## src/rtl/frodo_mem_pkg.sv

```systemverilog
// Shared types for the coefficient-RAM port arbiter: owner encoding, requester id,
// read-tag record and default RAM geometry.
package frodo_mem_pkg;
  localparam int DEF_ADDR_WIDTH = 12;
  localparam int DEF_DATA_WIDTH = 64;
  localparam int NUM_REQ        = 2;

  typedef logic req_id_t;

  typedef enum logic [1:0] {OWN_NONE, OWN_R0, OWN_R1} owner_e;

  typedef struct packed {
    logic    vld;
    req_id_t id;
    logic    is_read;
  } rd_tag_t;

  function automatic owner_e id2owner(req_id_t id);
    return id ? OWN_R1 : OWN_R0;
  endfunction
endpackage

```

## src/rtl/ram_port_arbiter_if.sv

```systemverilog
// Requester-side and RAM-side bus of the coefficient-RAM arbiter.
// slave = arbiter view, master = requesters plus RAM.
interface ram_port_arbiter_if
  import frodo_mem_pkg::*;
#(
  parameter int ADDR_WIDTH = DEF_ADDR_WIDTH,
  parameter int DATA_WIDTH = DEF_DATA_WIDTH
);
  logic                  r0_req, r0_lock, r0_we_a, r0_we_b;
  logic [ADDR_WIDTH-1:0] r0_addr_a, r0_addr_b;
  logic [DATA_WIDTH-1:0] r0_wdata;
  logic                  r0_gnt, r0_rvalid;
  logic [DATA_WIDTH-1:0] r0_rdata_a, r0_rdata_b;

  logic                  r1_req, r1_lock, r1_we_a, r1_we_b;
  logic [ADDR_WIDTH-1:0] r1_addr_a, r1_addr_b;
  logic [DATA_WIDTH-1:0] r1_wdata;
  logic                  r1_gnt, r1_rvalid;
  logic [DATA_WIDTH-1:0] r1_rdata_a, r1_rdata_b;

  logic                  ram_wr_en_a, ram_wr_en_b;
  logic [ADDR_WIDTH-1:0] ram_addr_a, ram_addr_b;
  logic [DATA_WIDTH-1:0] ram_wdata;
  logic [DATA_WIDTH-1:0] ram_rdata_a, ram_rdata_b;

  modport slave (
    input  r0_req, r0_lock, r0_we_a, r0_we_b, r0_addr_a, r0_addr_b, r0_wdata,
    input  r1_req, r1_lock, r1_we_a, r1_we_b, r1_addr_a, r1_addr_b, r1_wdata,
    output r0_gnt, r0_rvalid, r0_rdata_a, r0_rdata_b,
    output r1_gnt, r1_rvalid, r1_rdata_a, r1_rdata_b,
    output ram_wr_en_a, ram_wr_en_b, ram_addr_a, ram_addr_b, ram_wdata,
    input  ram_rdata_a, ram_rdata_b
  );

  modport master (
    output r0_req, r0_lock, r0_we_a, r0_we_b, r0_addr_a, r0_addr_b, r0_wdata,
    output r1_req, r1_lock, r1_we_a, r1_we_b, r1_addr_a, r1_addr_b, r1_wdata,
    input  r0_gnt, r0_rvalid, r0_rdata_a, r0_rdata_b,
    input  r1_gnt, r1_rvalid, r1_rdata_a, r1_rdata_b,
    input  ram_wr_en_a, ram_wr_en_b, ram_addr_a, ram_addr_b, ram_wdata,
    output ram_rdata_a, ram_rdata_b
  );
endinterface

```

## src/rtl/ram_port_arbiter_rd_tag_pipe.sv

```systemverilog
// Two-deep read tag shift register; marks which requester owns the RAM read data
// arriving two cycles after its grant.
module rd_tag_pipe
  import frodo_mem_pkg::*;
(
  input  logic               clk,
  input  logic               rst,
  input  logic               i_vld,
  input  req_id_t            i_id,
  input  logic               i_is_read,
  output logic [NUM_REQ-1:0] o_rvalid
);
  rd_tag_t r_pipe [1:2];

  always_ff @(posedge clk or posedge rst) begin
    if (rst) begin
      r_pipe[1] <= '0;
      r_pipe[2] <= '0;
    end else begin
      r_pipe[1] <= '{vld: i_vld, id: i_id, is_read: i_is_read};
      r_pipe[2] <= r_pipe[1];
    end
  end

  always_comb begin
    o_rvalid = '0;
    if (r_pipe[2].vld && r_pipe[2].is_read) o_rvalid[r_pipe[2].id] = 1'b1;
  end
endmodule

```

## src/rtl/ram_port_arbiter.sv

```systemverilog
// Round-robin arbiter with bounded lock sharing one dual-port RAM between the
// control engine (r0) and the host load/store path (r1).
module ram_port_arbiter
  import frodo_mem_pkg::*;
#(
  parameter int ADDR_WIDTH = DEF_ADDR_WIDTH,
  parameter int DATA_WIDTH = DEF_DATA_WIDTH,
  parameter int MAX_HOLD   = 64
)(
  input logic               clk,
  input logic               rst,
  ram_port_arbiter_if.slave bus
);
  localparam int HW = $clog2(MAX_HOLD);

  owner_e                r_owner, w_owner_nxt;
  req_id_t               r_last, w_last_nxt, w_gnt_id, w_own_id;
  logic [HW-1:0]         r_hold_cnt, w_hold_nxt;
  logic [NUM_REQ-1:0]    w_req, w_rvalid;
  logic                  w_gnt_any, w_locked, w_force, w_sel_lock;
  logic                  w_sel_we_a, w_sel_we_b;
  logic [ADDR_WIDTH-1:0] w_sel_addr_a, w_sel_addr_b, r_addr_a, r_addr_b;
  logic [DATA_WIDTH-1:0] w_sel_wdata, r_wdata;
  logic                  r_wr_en_a, r_wr_en_b;

  assign w_req = {bus.r1_req, bus.r0_req};

  always_ff @(posedge clk or posedge rst) begin
    if (rst) begin
      r_owner    <= OWN_NONE;
      r_last     <= 1'b1;
      r_hold_cnt <= '0;
    end else begin
      r_owner    <= w_owner_nxt;
      r_last     <= w_last_nxt;
      r_hold_cnt <= w_hold_nxt;
    end
  end

  // An owner that drops req falls through to plain round-robin in the same cycle.
  always_comb begin
    w_own_id    = req_id_t'(r_owner == OWN_R1);
    w_locked    = (r_owner != OWN_NONE) && w_req[w_own_id];
    w_force     = w_locked && w_req[~w_own_id] && (r_hold_cnt == HW'(MAX_HOLD - 1));
    w_gnt_any   = |w_req;
    if (w_locked)           w_gnt_id = w_force ? ~w_own_id : w_own_id;
    else if (&w_req)        w_gnt_id = ~r_last;
    else                    w_gnt_id = w_req[1];
    w_sel_lock  = w_gnt_id ? bus.r1_lock : bus.r0_lock;
    w_owner_nxt = OWN_NONE;
    w_last_nxt  = r_last;
    w_hold_nxt  = '0;
    if (w_gnt_any) begin
      w_last_nxt = w_gnt_id;
      if (w_sel_lock) w_owner_nxt = id2owner(w_gnt_id);
      if (w_sel_lock && w_locked && !w_force && w_req[~w_gnt_id])
        w_hold_nxt = r_hold_cnt + HW'(1);
    end
  end

  always_comb begin
    bus.r0_gnt   = w_gnt_any && !w_gnt_id;
    bus.r1_gnt   = w_gnt_any &&  w_gnt_id;
    w_sel_we_a   = w_gnt_id ? bus.r1_we_a   : bus.r0_we_a;
    w_sel_we_b   = w_gnt_id ? bus.r1_we_b   : bus.r0_we_b;
    w_sel_addr_a = w_gnt_id ? bus.r1_addr_a : bus.r0_addr_a;
    w_sel_addr_b = w_gnt_id ? bus.r1_addr_b : bus.r0_addr_b;
    w_sel_wdata  = w_gnt_id ? bus.r1_wdata  : bus.r0_wdata;
  end

  // Idle cycles only drop the write enables; address/data keep their last value.
  always_ff @(posedge clk or posedge rst) begin
    if (rst) begin
      r_wr_en_a <= 1'b0;
      r_wr_en_b <= 1'b0;
      r_addr_a  <= '0;
      r_addr_b  <= '0;
      r_wdata   <= '0;
    end else if (w_gnt_any) begin
      r_wr_en_a <= w_sel_we_a;
      r_wr_en_b <= w_sel_we_b;
      r_addr_a  <= w_sel_addr_a;
      r_addr_b  <= w_sel_addr_b;
      r_wdata   <= w_sel_wdata;
    end else begin
      r_wr_en_a <= 1'b0;
      r_wr_en_b <= 1'b0;
    end
  end

  assign bus.ram_wr_en_a = r_wr_en_a;
  assign bus.ram_wr_en_b = r_wr_en_b;
  assign bus.ram_addr_a  = r_addr_a;
  assign bus.ram_addr_b  = r_addr_b;
  assign bus.ram_wdata   = r_wdata;

  rd_tag_pipe u_tag (
    .clk       (clk),
    .rst       (rst),
    .i_vld     (w_gnt_any),
    .i_id      (w_gnt_id),
    .i_is_read (!(w_sel_we_a && w_sel_we_b)),
    .o_rvalid  (w_rvalid)
  );

  assign bus.r0_rvalid  = w_rvalid[0];
  assign bus.r1_rvalid  = w_rvalid[1];
  assign bus.r0_rdata_a = w_rvalid[0] ? bus.ram_rdata_a : '0;
  assign bus.r0_rdata_b = w_rvalid[0] ? bus.ram_rdata_b : '0;
  assign bus.r1_rdata_a = w_rvalid[1] ? bus.ram_rdata_a : '0;
  assign bus.r1_rdata_b = w_rvalid[1] ? bus.ram_rdata_b : '0;
endmodule
```

## src/flat_wrapper.sv

```systemverilog
// flat-port wrapper written by rule: the top's interface ports become plain ports
module ram_port_arbiter_flat import frodo_mem_pkg::*;
#(
  parameter int ADDR_WIDTH = DEF_ADDR_WIDTH,
  parameter int DATA_WIDTH = DEF_DATA_WIDTH,
  parameter int MAX_HOLD   = 64
)
  (clk, rst, bus_r0_req, bus_r0_lock, bus_r0_we_a, bus_r0_we_b, bus_r0_addr_a, bus_r0_addr_b, bus_r0_wdata, bus_r1_req, bus_r1_lock, bus_r1_we_a, bus_r1_we_b, bus_r1_addr_a, bus_r1_addr_b, bus_r1_wdata, bus_r0_gnt, bus_r0_rvalid, bus_r0_rdata_a, bus_r0_rdata_b, bus_r1_gnt, bus_r1_rvalid, bus_r1_rdata_a, bus_r1_rdata_b, bus_ram_wr_en_a, bus_ram_wr_en_b, bus_ram_addr_a, bus_ram_addr_b, bus_ram_wdata, bus_ram_rdata_a, bus_ram_rdata_b);
  ram_port_arbiter_if #(.ADDR_WIDTH(ADDR_WIDTH), .DATA_WIDTH(DATA_WIDTH)) bus_i ();
  input logic clk;
  input logic rst;
  input wire logic [$bits(bus_i.r0_req)-1:0] bus_r0_req;
  input wire logic [$bits(bus_i.r0_lock)-1:0] bus_r0_lock;
  input wire logic [$bits(bus_i.r0_we_a)-1:0] bus_r0_we_a;
  input wire logic [$bits(bus_i.r0_we_b)-1:0] bus_r0_we_b;
  input wire logic [$bits(bus_i.r0_addr_a)-1:0] bus_r0_addr_a;
  input wire logic [$bits(bus_i.r0_addr_b)-1:0] bus_r0_addr_b;
  input wire logic [$bits(bus_i.r0_wdata)-1:0] bus_r0_wdata;
  input wire logic [$bits(bus_i.r1_req)-1:0] bus_r1_req;
  input wire logic [$bits(bus_i.r1_lock)-1:0] bus_r1_lock;
  input wire logic [$bits(bus_i.r1_we_a)-1:0] bus_r1_we_a;
  input wire logic [$bits(bus_i.r1_we_b)-1:0] bus_r1_we_b;
  input wire logic [$bits(bus_i.r1_addr_a)-1:0] bus_r1_addr_a;
  input wire logic [$bits(bus_i.r1_addr_b)-1:0] bus_r1_addr_b;
  input wire logic [$bits(bus_i.r1_wdata)-1:0] bus_r1_wdata;
  output wire logic [$bits(bus_i.r0_gnt)-1:0] bus_r0_gnt;
  output wire logic [$bits(bus_i.r0_rvalid)-1:0] bus_r0_rvalid;
  output wire logic [$bits(bus_i.r0_rdata_a)-1:0] bus_r0_rdata_a;
  output wire logic [$bits(bus_i.r0_rdata_b)-1:0] bus_r0_rdata_b;
  output wire logic [$bits(bus_i.r1_gnt)-1:0] bus_r1_gnt;
  output wire logic [$bits(bus_i.r1_rvalid)-1:0] bus_r1_rvalid;
  output wire logic [$bits(bus_i.r1_rdata_a)-1:0] bus_r1_rdata_a;
  output wire logic [$bits(bus_i.r1_rdata_b)-1:0] bus_r1_rdata_b;
  output wire logic [$bits(bus_i.ram_wr_en_a)-1:0] bus_ram_wr_en_a;
  output wire logic [$bits(bus_i.ram_wr_en_b)-1:0] bus_ram_wr_en_b;
  output wire logic [$bits(bus_i.ram_addr_a)-1:0] bus_ram_addr_a;
  output wire logic [$bits(bus_i.ram_addr_b)-1:0] bus_ram_addr_b;
  output wire logic [$bits(bus_i.ram_wdata)-1:0] bus_ram_wdata;
  input wire logic [$bits(bus_i.ram_rdata_a)-1:0] bus_ram_rdata_a;
  input wire logic [$bits(bus_i.ram_rdata_b)-1:0] bus_ram_rdata_b;
  assign bus_i.r0_req = bus_r0_req;
  assign bus_i.r0_lock = bus_r0_lock;
  assign bus_i.r0_we_a = bus_r0_we_a;
  assign bus_i.r0_we_b = bus_r0_we_b;
  assign bus_i.r0_addr_a = bus_r0_addr_a;
  assign bus_i.r0_addr_b = bus_r0_addr_b;
  assign bus_i.r0_wdata = bus_r0_wdata;
  assign bus_i.r1_req = bus_r1_req;
  assign bus_i.r1_lock = bus_r1_lock;
  assign bus_i.r1_we_a = bus_r1_we_a;
  assign bus_i.r1_we_b = bus_r1_we_b;
  assign bus_i.r1_addr_a = bus_r1_addr_a;
  assign bus_i.r1_addr_b = bus_r1_addr_b;
  assign bus_i.r1_wdata = bus_r1_wdata;
  assign bus_r0_gnt = bus_i.r0_gnt;
  assign bus_r0_rvalid = bus_i.r0_rvalid;
  assign bus_r0_rdata_a = bus_i.r0_rdata_a;
  assign bus_r0_rdata_b = bus_i.r0_rdata_b;
  assign bus_r1_gnt = bus_i.r1_gnt;
  assign bus_r1_rvalid = bus_i.r1_rvalid;
  assign bus_r1_rdata_a = bus_i.r1_rdata_a;
  assign bus_r1_rdata_b = bus_i.r1_rdata_b;
  assign bus_ram_wr_en_a = bus_i.ram_wr_en_a;
  assign bus_ram_wr_en_b = bus_i.ram_wr_en_b;
  assign bus_ram_addr_a = bus_i.ram_addr_a;
  assign bus_ram_addr_b = bus_i.ram_addr_b;
  assign bus_ram_wdata = bus_i.ram_wdata;
  assign bus_i.ram_rdata_a = bus_ram_rdata_a;
  assign bus_i.ram_rdata_b = bus_ram_rdata_b;
  ram_port_arbiter #(.ADDR_WIDTH(ADDR_WIDTH), .DATA_WIDTH(DATA_WIDTH), .MAX_HOLD(MAX_HOLD)) u_core (.clk(clk), .rst(rst), .bus(bus_i));
endmodule
```

## config.mk

```make
export PLATFORM = asap7
export DESIGN_NAME = ram_port_arbiter_flat
export DESIGN_NICKNAME = d
export VERILOG_FILES = /design/src/rtl/frodo_mem_pkg.sv /design/src/rtl/ram_port_arbiter_if.sv /design/src/rtl/ram_port_arbiter_rd_tag_pipe.sv /design/src/rtl/ram_port_arbiter.sv /design/src/flat_wrapper.sv
export SDC_FILE = /design/constraint.sdc
export NUM_CORES = 1
export LEC_CHECK = 0
export BUFFER_PORTS_ARGS = -buffer_cell BUFx2_ASAP7_75t_R
export CAP_MARGIN = 15
export CORE_AREA = 1 1 21.7 21.9
export CORNER = TC
export DETAILED_ROUTE_END_ITERATION = 12
export DIE_AREA = 0 0 22.7 22.9
export REMOVE_ABC_BUFFERS = 1
export SYNTH_ARGS = -nofsm -noshare
export SYNTH_HDL_FRONTEND = slang
export SYNTH_SLANG_ARGS = --single-unit
```

## constraint.sdc

```tcl
# times in ps, capacitances in fF
create_clock -name clk -period 440 [get_ports clk]
set_clock_uncertainty 10 [all_clocks]
set_input_delay 44 -clock clk [delete_from_list [all_inputs] [get_ports clk]]
set_output_delay 44 -clock clk [all_outputs]
set_load 5 [all_outputs]
```

; Word level (Yosys, flattened, before mapping)
; Index checks and enable logic that the tools add are counted.
[classes]
muxes = 29
n_addsub = 1
order_cmp = 5
eq_ne = 2
n_reduce_logical = 17
n_bitwise = 3
[ops]
columns = cell, count
row1 = two-way mux 64 bit, 5
row2 = two-way mux 12 bit, 2
row3 = two-way mux 1 bit, 15
row4 = two-way mux 6 bit, 2
row5 = logical AND 1 bit, 11
row6 = "< comparator 1 x 2 -> 1 bit, second input constant", 4
row7 = two-way mux 2 bit, 4
row8 = "adder 6 x 1 -> 6 bit, second input constant", 1
row9 = "== test 6 bit, second input constant", 1
row10 = logical NOT 1 bit, 3
row11 = inverter 1 bit, 3
row12 = "== test 2 bit, second input constant", 1
row13 = AND reduction 2 bit, 1
row14 = nonzero test 2 bit, 1
row15 = OR reduction 2 bit, 1
row16 = demux 1 bit (select 1 bit), 1
row17 = ">= comparator 1 bit, second input constant", 1
[totals]
register_bits = 105

; Depth between registers and ports, before layout
; Gate-level depths: netlist (run 1).
[logic_depth]
word_depth = 14
depth_mapped = 8

; By module
; From an unflattened synthesis (run 1), not the netlist that was laid out.
[unflattened]
hier_cells = 647
hier_area_um2 = 90.979
[by_module_without_submodules]
columns = mod, cells_each, instances, area_each_um2, seq_area_each_um2
row1 = ram_port_arbiter, 631, 1, 88.165, 37.529
row2 = rd_tag_pipe, 16, 1, 2.814, 2.274

; Least setup slack after synthesis (run 1)
; No wires, ideal clock.
[synth_path]
path_kind = reg-to-reg
start = register u_core.r_hold_cnt[0]
end = register u_core.r_wdata[20] (netlist: u_core.bus.ram_wdata[20])
path_buffers = 2
t_arrival_ps = 315.2
synth_period_minus_slack_ps = 345.7
setup_slack_ps = 94.3
required_ps = 409.5
stages_incl_launch_ff = 8
path_cell_list = DFFASRHQNx1 OR5x1 OR5x1 OAI21x1 OA21x2 BUFx3 BUFx2 AO221x2
[synth_between]
elab_chain_cells = 5
[synth_rtl]
columns = item, line
row1 = "start, declared", ram_port_arbiter.sv:18  ; logic [HW-1:0] r_hold_cnt, w_hold_nxt;
row2 = "start signal, assigned", ram_port_arbiter.sv:36  ; r_hold_cnt <= w_hold_nxt;
row3 = == test 6 bit, ram_port_arbiter.sv:44  ; w_force = w_locked && w_req[~w_own_id] && (r_hold_cnt == HW'(MAX_HOLD - 1));
row4 = logical AND 1 bit, ram_port_arbiter.sv:44
row5 = two-way mux 1 bit (2 in series), ram_port_arbiter.sv:46  ; if (w_locked) w_gnt_id = w_force ? ~w_own_id : w_own_id;
row6 = two-way mux 64 bit, ram_port_arbiter.sv:68  ; w_sel_wdata = w_gnt_id ? bus.r1_wdata : bus.r0_wdata;
row7 = "end signal, assigned", ram_port_arbiter.sv:84  ; r_wdata <= w_sel_wdata;
row8 = "end, declared", ram_port_arbiter.sv:23  ; logic [DATA_WIDTH-1:0] w_sel_wdata, r_wdata;
; No other way between the ends.
; A chain may end at the register's enable or synchronous reset.

; Final worst setup path (run 1)
[layout_path]
start = register u_core.r_hold_cnt[2]
end = output bus_r1_gnt
[layout_between]
elab_chain_cells = 5
[layout_rtl]
columns = item, line
row1 = == test 6 bit, ram_port_arbiter.sv:44
row2 = logical AND 1 bit, ram_port_arbiter.sv:44
row3 = two-way mux 1 bit (2 in series), ram_port_arbiter.sv:46
row4 = logical AND 1 bit, ram_port_arbiter.sv:63  ; bus.r1_gnt = w_gnt_any && w_gnt_id;
row5 = "end, declared", flat_wrapper.sv:30  ; output wire logic [$bits(bus_i.r1_gnt)-1:0] bus_r1_gnt;
; No other way between the ends.

==> impl_metrics.py, run 1 <==
metrics = {
    "cts": {
        "cts_tree": "built",
        "cts.sink_count": 105,
        "root_buffer": "BUFx4",
        "clk_latency_ps": 70,
        "cts.clk_slew.worst_paths_ps": 33,
        "htree_levels": 3,
        "cts_buffers": 9,
        "cts_buffer_depth": 2,
    },
    "setup_path": {
        "arrival_ps": 370,
        "ff2ff_setup_slack_ps": 37,
        "max_stage_delay_ps": 74,
        "r2r_end": "u_core.bus.ram_wdata[25]",
        "cpMostUsedCell": "OR5x1",
        "timing_worst_setup_path_type": "flop to output pin",
        "r2r_cells": 8,
        "cp_data_required_time_ps": 386,
        "crit_fanout": 13,
        "critPathCaptureType": "output pin",
        "crit_path_top_delay_cell": "DFFASRHQNx1",
        "crit_path_start_kind": "flop",
        "r2r_start": "u_core.r_hold_cnt[2]",
        "cp_cell_sequence": "OR5x1 -> OR5x1 -> OA21x2 -> NAND2x2 -> INVx6 -> BUFx3",
    },
    "drt": {
        "wl_um": 4820,
        "detail-route-antenna-nets": 0,
        "drc_errors": 0,
        "num_vias": 12000,
        "first_iter_violations": 375,
        "routed-wl-m4_um": 809,
        "maxUsedRoutingLayer": "M5",
        "first_pass_iters": 4,
        "routedWlPerCell_um": 2.41,
        "wl_m2_um": 1470,
        "route.m3.wl_um": 2070,
        "avgViaCountPerCell": 6.02,
    },
    "timing": {
        "period_share_pct": 96.3,
        "maxSlewHeadroom_pct": 8.99,
        "tightest_slew_ps": 291,
        "setup_ws_ps": 16.4,
        "setup_viol": 0,
        "grt_setup_unrepaired": "false",
        "hold_slack_ps": 5.29,
        "max_freq_mhz": 2360,
        "report.final.slew_viol_count": 0,
        "tns_ps": 0,
        "hold_viol_final": 0,
        "finalCriticalPeriod_ps": 424,
    },
    "synth": {
        "netlist-cell-type-count": 26,
        "yosysWarningCount": 1,
        "synthAdderAreaFrac_pct": 0,
        "synth_seq_area_share_pct": 41.1,
        "avgSynthCellArea_um2": 0.131,
        "synthSimpleGateAreaFrac_pct": 33.6,
        "synth_xor_area_share_pct": 0.496,
        "syn_inst": 742,
        "netlist_area_um2": 96.9,
        "synth_comb_area_leader": "simple AND/OR/NAND/NOR gates",
        "ys_ff_latch": 105,
        "synth-compound-area-share_pct": 15.4,
    },
    "layout": {
        "multi_input_area_um2": 48.0,
        "nFillCells": 2069,
        "layout-drive-gt1-share_pct": 73.6,
        "antenna_cells": 0,
        "stdcell_count": 1997,
        "area_growth_pct": 85.8,
        "utilization_pct": 42.0,
        "final_nets": 2152,
        "stdcell_area_um2": 180,
        "layout_common_cells": "BUFx2, AND2x2, DFFASRHQNx1, TIEHIx1, INVx1",
        "seq_area_um2": 39.8,
        "final_common_cell": "BUFx2",
    },
    "global_route": {
        "overflow": 0,
        "track_usage_pct": 10.5,
        "grt_max_degree": 83,
        "grt_pass1_vias": 11600,
        "grt_first_pass_wirelength_um": 6770,
    },
    "floorplanning": {
        "die_area_um2": 520,
        "dieWidth_um": 22.7,
        "ios": 664,
        "start_util_pct": 22.6,
        "fp.dieH_um": 22.9,
        "coreArea_um2": 429,
        "num_rows": 77,
    },
    "pwr": {
        "p_leak_nw": 148,
        "peakVddDrop_v": 0.00206,
        "power_density_nw_per_um2": 6100,
        "p_total_mw": 1.10,
    },
    "outcome": {
        "status": "complete, no violations",
    },
    "placement": {
        "gp_congestion": 0.602,
        "place_area_um2": 152,
        "dp_slack_ps": 57.5,
        "placed_cells": 1622,
        "portBuffers": 663,
        "hpwl_um": 3890,
    },
    "min_path": {
        "min_path_type": "input pin to flop",
        "holdPathStages": 2,
        "hold_start": "bus_r1_req",
        "worstHoldEndpoint": "u_core.u_tag.r_pipe[5]",
    },
    "run": {
        "drv_cap": 0,
    },
}
## cell usage after synthesis
cell           n  area, um2
AND2x2       264       23.1
AND3x1         6      0.525
AND4x2         1      0.117
AO21x1         2      0.175
AO221x1       70       10.2
AO221x2       18       2.89
AOI21x1        1      0.117
BUFx12f        2      0.525
BUFx2         55       4.01
BUFx3          1     0.0875
DFFASRHQNx1  105       39.8
INVx1        100       4.37
INVx5          1      0.102
NAND2x1        3      0.262
NAND2x2        1      0.146
NOR2x1        89       7.79
OA211x2        5      0.583
OA21x2         4      0.408
OA31x2         1      0.219
OAI21x1        3      0.350
OR2x2          2      0.175
OR3x1          1     0.0875
OR4x2          1      0.117
OR5x1          2      0.233
TIEHIx1        1     0.0437
XOR2x2         3      0.481
## report_power, final
part           switching [mW]  leakage, nW  internal, mW
registers              0.0327         18.4         0.279
logic                   0.349          128         0.275
clock network           0.113         2.22        0.0501
## timing repair
item,CTS,global route
hold endpoints to repair,107,24
gates cloned,1,0
setup endpoints to repair,2,1
pin swaps,1,1
hold buffers,329,24
gates resized for setup,2,0
setup buffers,3,2
## critical path: cells and delay by family (launching register included)
family	cells	cell delay, ps
buffers and inverters	2	45
flip-flops	1	74
AND/OR/NAND/NOR	3	140
AO/OA/AOI/OAI	1	30
## worst max-delay path by stage
stage                                 from                        to  slack (ps)  cells after the start
floorplan           u_core.u_tag.r_pipe[1]         bus_r1_rdata_a[0]         -76                      3
global placement      u_core.r_hold_cnt[0]  u_core.bus.ram_wdata[22]          61                      6
detailed placement    u_core.r_hold_cnt[0]  u_core.bus.ram_wdata[22]          57                      6
CTS                   u_core.r_hold_cnt[2]                bus_r0_gnt           7                      5
global route          u_core.r_hold_cnt[2]                bus_r1_gnt           4                      6
finish                u_core.r_hold_cnt[2]                bus_r1_gnt          16                      6
## layer usage
metal	vias to the layer above	global-route usage (%)
M1	4459	-
M2	5978	19.9
M3	1227	19.3
M4	351	7.00
M5	0	6.34
M6	0	0
M7	-	0
## final cells by class
class                           count  share of cell area (%)
Timing Repair Buffer             1038                    42.5
Multi-Input combinational cell    477                    26.6
Sequential cell                   105                    22.1
Tie cell                          105                    2.55
Inverter                          101                    2.51
Tap cell                          154                    2.49
Clock inverter                      7                   0.688
Clock buffer                        9                   0.510
Timing Repair inverter              1                  0.0486
## kinds of logic after synthesis
kind of cell	after synthesis
AND/OR/NAND/NOR	370
buffers and inverters	159
flip-flops	105
AO/OA/AOI/OAI	104
XOR/XNOR	3
other	1
## state kept, by name (all words and copies together) (netlist names)
name                    flops
u_core.bus.ram_addr_b      12
u_core.bus.ram_wr_en_a      1
u_core.bus.ram_wdata       64
u_core.r_hold_cnt           6
u_core.r_last               1
u_core.r_owner              2
u_core.bus.ram_addr_a      12
u_core.u_tag.r_pipe         6
u_core.bus.ram_wr_en_b      1
Power figures use the tool's default switching activity.
==> run 2: changes to the inputs <==
--- a/config.mk
+++ b/config.mk
@@ -7,11 +7,13 @@
 export LEC_CHECK = 0
 export BUFFER_PORTS_ARGS = -buffer_cell BUFx2_ASAP7_75t_R
 export CAP_MARGIN = 15
-export CORE_AREA = 1 1 21.7 21.9
+export CORE_AREA = 1 1 21.6 21.8
 export CORNER = TC
 export DETAILED_ROUTE_END_ITERATION = 12
-export DIE_AREA = 0 0 22.7 22.9
+export DIE_AREA = 0 0 22.6 22.8
 export REMOVE_ABC_BUFFERS = 1
 export SYNTH_ARGS = -nofsm -noshare
 export SYNTH_HDL_FRONTEND = slang
+export SYNTH_HIERARCHICAL = 1
+export SYNTH_MINIMUM_KEEP_SIZE = 0
 export SYNTH_SLANG_ARGS = --single-unit
==> impl_metrics.py, run 2 <==
metrics = {
    "cts": {
        "cts_buffers": 9,
        "postCtsResizedCells": 0,
        "clk_latency_ps": 70,
        "cts_tree": "built",
        "cts.sink_count": 105,
        "root_buffer": "BUFx4",
        "htree_levels": 3,
        "cts_buffer_depth": 2,
        "cts_hold_buf": 243,
        "post-cts-setup-buffer-count": 0,
        "cts.clk_slew.worst_paths_ps": 28,
    },
    "drt": {
        "wl_um": 4740,
        "first_pass_iters": 5,
        "num_vias": 11300,
        "detail-route-antenna-nets": 0,
        "drc_errors": 0,
        "routedWlPerCell_um": 2.56,
        "avgViaCountPerCell": 6.08,
        "first_iter_violations": 244,
    },
    "global_route": {
        "grt_first_pass_wirelength_um": 6540,
        "track_usage_pct": 10.3,
        "grt_pass1_vias": 10600,
        "overflow": 0,
        "grt_max_degree": 70,
    },
    "setup_path": {
        "arrival_ps": 352,
        "cp_cell_sequence": "OR3x2 -> OA221x2 -> OAI21x1 -> AND2x2 -> BUFx2",
        "crit_start": "u_core/r_hold_cnt[0]",
        "timing_worst_setup_path_type": "flop to output pin",
        "crit_fanout": 16,
        "crit_family": "simple AND/OR/NAND/NOR gates",
        "cp_data_required_time_ps": 386,
        "path_buf_inv": 1,
        "ff2ff_setup_slack_ps": 56,
        "r2r_start": "u_core/r_hold_cnt[0]",
        "max_stage_delay_ps": 78,
        "crit_path_start_kind": "flop",
        "crit_path_top_delay_cell": "DFFASRHQNx1",
        "critPathCaptureType": "output pin",
    },
    "synth": {
        "netlist-cell-type-count": 23,
        "yosys-top-cells-area": "DFFASRHQNx1, AND2x2, AO222x2",
        "synth_top_area_share_pct": 43.7,
        "yosysWarningCount": 34,
        "syn_inst": 647,
        "synth_seq_area_share_pct": 43.8,
        "async_reset_ff_share_pct": 100,
        "avgSynthCellArea_um2": 0.141,
        "ys_ff_latch": 105,
        "synth_area_leader_cell": "DFFASRHQNx1",
        "synthTopCellsByCount": "AND2x2, DFFASRHQNx1, INVx1",
        "synth_top_flop_cell": "DFFASRHQNx1",
        "yosysMostFrequentCell": "AND2x2",
        "netlist_area_um2": 91.0,
    },
    "timing": {
        "report.final.slew_viol_count": 0,
        "hold_slack_ps": 5.67,
        "maxSlewHeadroom_pct": 37.9,
        "max_freq_mhz": 2460,
        "period_share_pct": 92.2,
        "setup_viol": 0,
        "tightest_slew_ps": 199,
        "finalCriticalPeriod_ps": 406,
        "hold_viol_final": 0,
        "tns_ps": 0,
        "grt_setup_unrepaired": "false",
    },
    "min_path": {
        "min_path_type": "input pin to flop",
        "hold_start": "bus_r0_wdata[32]",
    },
    "floorplanning": {
        "fp.dieH_um": 22.8,
        "coreArea_um2": 422,
        "start_util_pct": 21.5,
        "ios": 664,
        "num_rows": 76,
        "dieWidth_um": 22.6,
        "die_area_um2": 515,
    },
    "layout": {
        "stdcell_area_um2": 169,
        "area_growth_pct": 86.3,
        "multi_input_area_um2": 41.7,
        "layout-drive-gt1-share_pct": 80.1,
        "final_nets": 2011,
        "seq_area_um2": 39.8,
        "utilization_pct": 40.1,
        "nFillCells": 1994,
        "largest_reg_flops": 64,
        "final_common_cell": "BUFx2",
        "layout_common_cells": "BUFx2, AND2x2, DFFASRHQNx1, TIEHIx1, INVx1",
        "antenna_cells": 0,
    },
    "placement": {
        "gp_congestion": 0.621,
        "portBuffers": 663,
        "hpwl_um": 3840,
        "place_area_um2": 145,
    },
    "outcome": {
        "status": "complete, no violations",
    },
    "pwr": {
        "power_density_nw_per_um2": 5540,
        "peakVddDrop_v": 0.00164,
        "p_total_mw": 0.939,
        "p_leak_nw": 141,
    },
    "run": {
        "drv_cap": 0,
    },
}
-- run 2: kinds of logic after synthesis --
| family | after synthesis | share of synthesized area, % |
|---|---|---|
| simple gates | 281 | 27.1 |
| buf+inv | 158 | 10.3 |
| flops | 105 | 43.8 |
| xor+xnor | 2 | 0.353 |
| other cells | 2 | 0.0962 |
| compound gates | 99 | 18.4 |
-- run 2: area by class of cell --
class                      instances  share of cell area (%)
clock buffer                      12                   0.748
tap                              152                    2.62
sequential                       105                    23.5
timing repair buffer             993                    43.1
clock inverter                     2                   0.103
inverter                         101                    2.64
tie                              105                    2.71
multi-input combinational        382                    24.6
-- run 2: metal layers --
layer | up-vias | GRT usage [%] | wire length [um]
M7 | - | 0 | 0
M6 | 0 | 0 | 0
M5 | 4 | 6.56 | 466
M4 | 305 | 7.16 | 791
M3 | 1176 | 19.3 | 2090
M2 | 5611 | 18.3 | 1390
M1 | 4166 | - | -
-- run 2: per-stage QoR --
step,cells,worst slack (ps)
after floorplan,693,-75.8
after global placement,1525,83.7
after detailed placement,1525,80.0
after CTS,1782,28.7
after global routing,1852,18.8
final,1852,34.2
-- run 2: where the power goes --
group | internal (mW) | leakage (nW) | switching, mW
registers | 0.259 | 18.1 | 0.0102
clock network | 0.0534 | 1.72 | 0.0919
logic | 0.233 | 121 | 0.292
-- run 2: final timing paths --
path / endpoint / cells past startpoint
hold reg to reg: u_core/u_tag/r_pipe[1] / 1
setup / recovery: bus_r0_gnt / 5
min in group asynchronous: u_core/u_tag/r_pipe[2] / 4
hold / removal: u_core/bus.ram_wdata[32] / 3
setup reg to reg: u_core/bus.ram_wdata[42] / 7
max in group asynchronous: u_core/bus.ram_wdata[42] / 4
-- run 2: worst register-to-register path: cells and delay by family, from the launching register on --
kind / cells / stage delay [ps]
AOI/OAI and AO/OA: 3 / 104
buffers and inverters: 2 / 74
DFF: 1 / 78
and+or+nand+nor: 2 / 103
==> run 3: changes to the inputs <==
--- a/config.mk
+++ b/config.mk
@@ -14,6 +14,4 @@
 export REMOVE_ABC_BUFFERS = 1
 export SYNTH_ARGS = -nofsm -noshare
 export SYNTH_HDL_FRONTEND = slang
-export SYNTH_HIERARCHICAL = 1
-export SYNTH_MINIMUM_KEEP_SIZE = 0
 export SYNTH_SLANG_ARGS = --single-unit
==> constraint.sdc (replaced) <==
# times in ps, capacitances in fF
create_clock -name clk -period 360 [get_ports clk]
set_clock_uncertainty 10 [all_clocks]
set_input_delay 36 -clock clk [delete_from_list [all_inputs] [get_ports clk]]
set_output_delay 36 -clock clk [all_outputs]
set_load 5 [all_outputs]
==> impl_metrics.py, run 3 (synthesis results as in run 1) <==
metrics = {
    "layout": {
        "stdcell_area_um2": 185,
        "layout_common_cells": "BUFx2, AND2x2, DFFASRHQNx1, TIEHIx1, INVx1",
        "layout-drive-gt1-share_pct": 74.3,
        "final_nets": 2190,
        "final_common_cell": "BUFx2",
        "utilization_pct": 43.8,
        "area_growth_pct": 91.0,
        "largest_reg_flops": 64,
        "antenna_cells": 0,
        "stdcell_count": 2032,
    },
    "placement": {
        "place_area_um2": 153,
        "hpwl_um": 3930,
        "gp_congestion": 0.621,
        "placed_cells": 1630,
        "dp_slack_ps": 5.08,
        "portBuffers": 663,
    },
    "timing": {
        "setup_ws_ps": -22.7,
        "maxSlewHeadroom_pct": 46.9,
        "hold_slack_ps": 3.23,
        "tns_ps": -455,
        "tightest_slew_ps": 170,
        "grt_setup_unrepaired": "true",
        "hold_viol_final": 0,
        "max_freq_mhz": 2610,
        "setup_viol": 46,
        "report.final.slew_viol_count": 0,
        "period_share_pct": 106,
        "finalCriticalPeriod_ps": 383,
    },
    "drt": {
        "avgViaCountPerCell": 6.11,
        "wl_um": 5140,
        "routedWlPerCell_um": 2.53,
        "first_pass_iters": 4,
        "drc_errors": 0,
        "first_iter_violations": 430,
        "num_vias": 12400,
        "detail-route-antenna-nets": 0,
    },
    "setup_path": {
        "cpMostUsedCell": "OR5x1",
        "arrival_ps": 427,
        "ff2ff_setup_slack_ps": -23,
        "cp_data_required_time_ps": 404,
        "timing_worst_setup_path_type": "flop to flop",
        "crit_path_start_kind": "flop",
        "max_stage_delay_ps": 65,
        "r2r_end": "u_core.bus.ram_addr_b[0]",
        "r2r_start": "u_core.r_hold_cnt[4]",
        "critPathCaptureType": "flop",
        "path_buf_inv": 4,
        "crit_family": "simple AND/OR/NAND/NOR gates",
        "cp_cell_sequence": "OR5x1 -> OR5x1 -> OAI21x1 -> OA21x2 -> BUFx3 -> BUFx12f -> BUFx4f -> AO221x1 -> BUFx2",
        "crit_path_top_delay_cell": "DFFASRHQNx1",
        "crit_fanout": 12,
        "r2r_cells": 9,
    },
    "outcome": {
        "violations": "negative setup slack",
        "status": "finished with violations",
    },
    "floorplanning": {
        "die_area_um2": 515,
        "dieWidth_um": 22.6,
        "fp.dieH_um": 22.8,
        "coreArea_um2": 422,
        "num_rows": 76,
        "ios": 664,
        "start_util_pct": 23.0,
    },
    "cts": {
        "cts_buffer_depth": 2,
        "cts_tree": "built",
        "htree_levels": 3,
        "clk_latency_ps": 69,
        "root_buffer": "BUFx4",
        "cts.sink_count": 105,
        "cts_buffers": 9,
        "cts.clk_slew.worst_paths_ps": 29,
    },
    "global_route": {
        "grt_first_pass_wirelength_um": 7010,
        "grt_max_degree": 50,
        "track_usage_pct": 11.0,
        "grt_pass1_vias": 11700,
        "overflow": 0,
    },
    "min_path": {
        "min_path_type": "input pin to async pin",
    },
    "pwr": {
        "p_leak_nw": 156,
        "p_total_mw": 1.34,
        "peakVddDrop_v": 0.00242,
        "power_density_nw_per_um2": 7240,
    },
    "run": {
        "drv_cap": 0,
    },
}
## run 3: worst max path at each step
| stage | start | end | slack, ps | cells past startpoint |
|---|---|---|---|---|
| global placement | u_core.r_hold_cnt[0] | u_core.bus.ram_wdata[21] | 7 | 7 |
| global route | u_core.r_hold_cnt[4] | u_core.bus.ram_addr_b[0] | -28 | 9 |
| finish | u_core.r_hold_cnt[4] | u_core.bus.ram_addr_b[0] | -23 | 9 |
| detailed placement | u_core.r_hold_cnt[0] | u_core.bus.ram_wdata[12] | 5 | 7 |
| floorplan | u_core.u_tag.r_pipe[1] | bus_r1_rdata_a[0] | -148 | 3 |
| CTS | u_core.r_hold_cnt[0] | bus_r1_gnt | -18 | 6 |
## run 3: tightest hold or removal path: cells and delay by family
family	cells	cell delay (ps)
buffers and inverters	3	84
## run 3: power breakdown
| group | internal, mW | switching (mW) | leakage, nW | total (mW) |
|---|---|---|---|---|
| clock network | 0.0676 | 0.114 | 1.76 | 0.182 |
| logic | 0.343 | 0.434 | 136 | 0.777 |
| registers | 0.341 | 0.0404 | 18.4 | 0.382 |
## run 3: cell type report
cell class	count	area [um2]
Clock buffer	13	1.34
Clock inverter	2	0.160
Tie cell	105	4.59
Timing Repair inverter	1	0.0583
Inverter	101	4.51
Sequential cell	105	39.8
Multi-Input combinational cell	477	48.2
Fill cell	1897	237
Timing Repair Buffer	1076	82.0
Tap cell	152	4.43
## run 3: timing repair
item | 4_1_cts | 5_1_grt
gates resized for setup | 18 | 33
setup buffers | 10 | 2
setup endpoints to repair | 144 | 245
pin swaps | 4 | 5
endpoints found under the hold margin | 139 | 21
hold buffers | 332 | 34
gates cloned | 2 | 8
## run 3: layer usage
layer / global-route usage [%] / vias up / wire length (um)
M1: - / 4534 / -
M2: 20.0 / 6170 / 1470
M3: 20.2 / 1378 / 2240
M4: 7.80 / 331 / 929
M5: 6.99 / 4 / 490
M6: 0.145 / 4 / 6
M7: 0 / - / 0
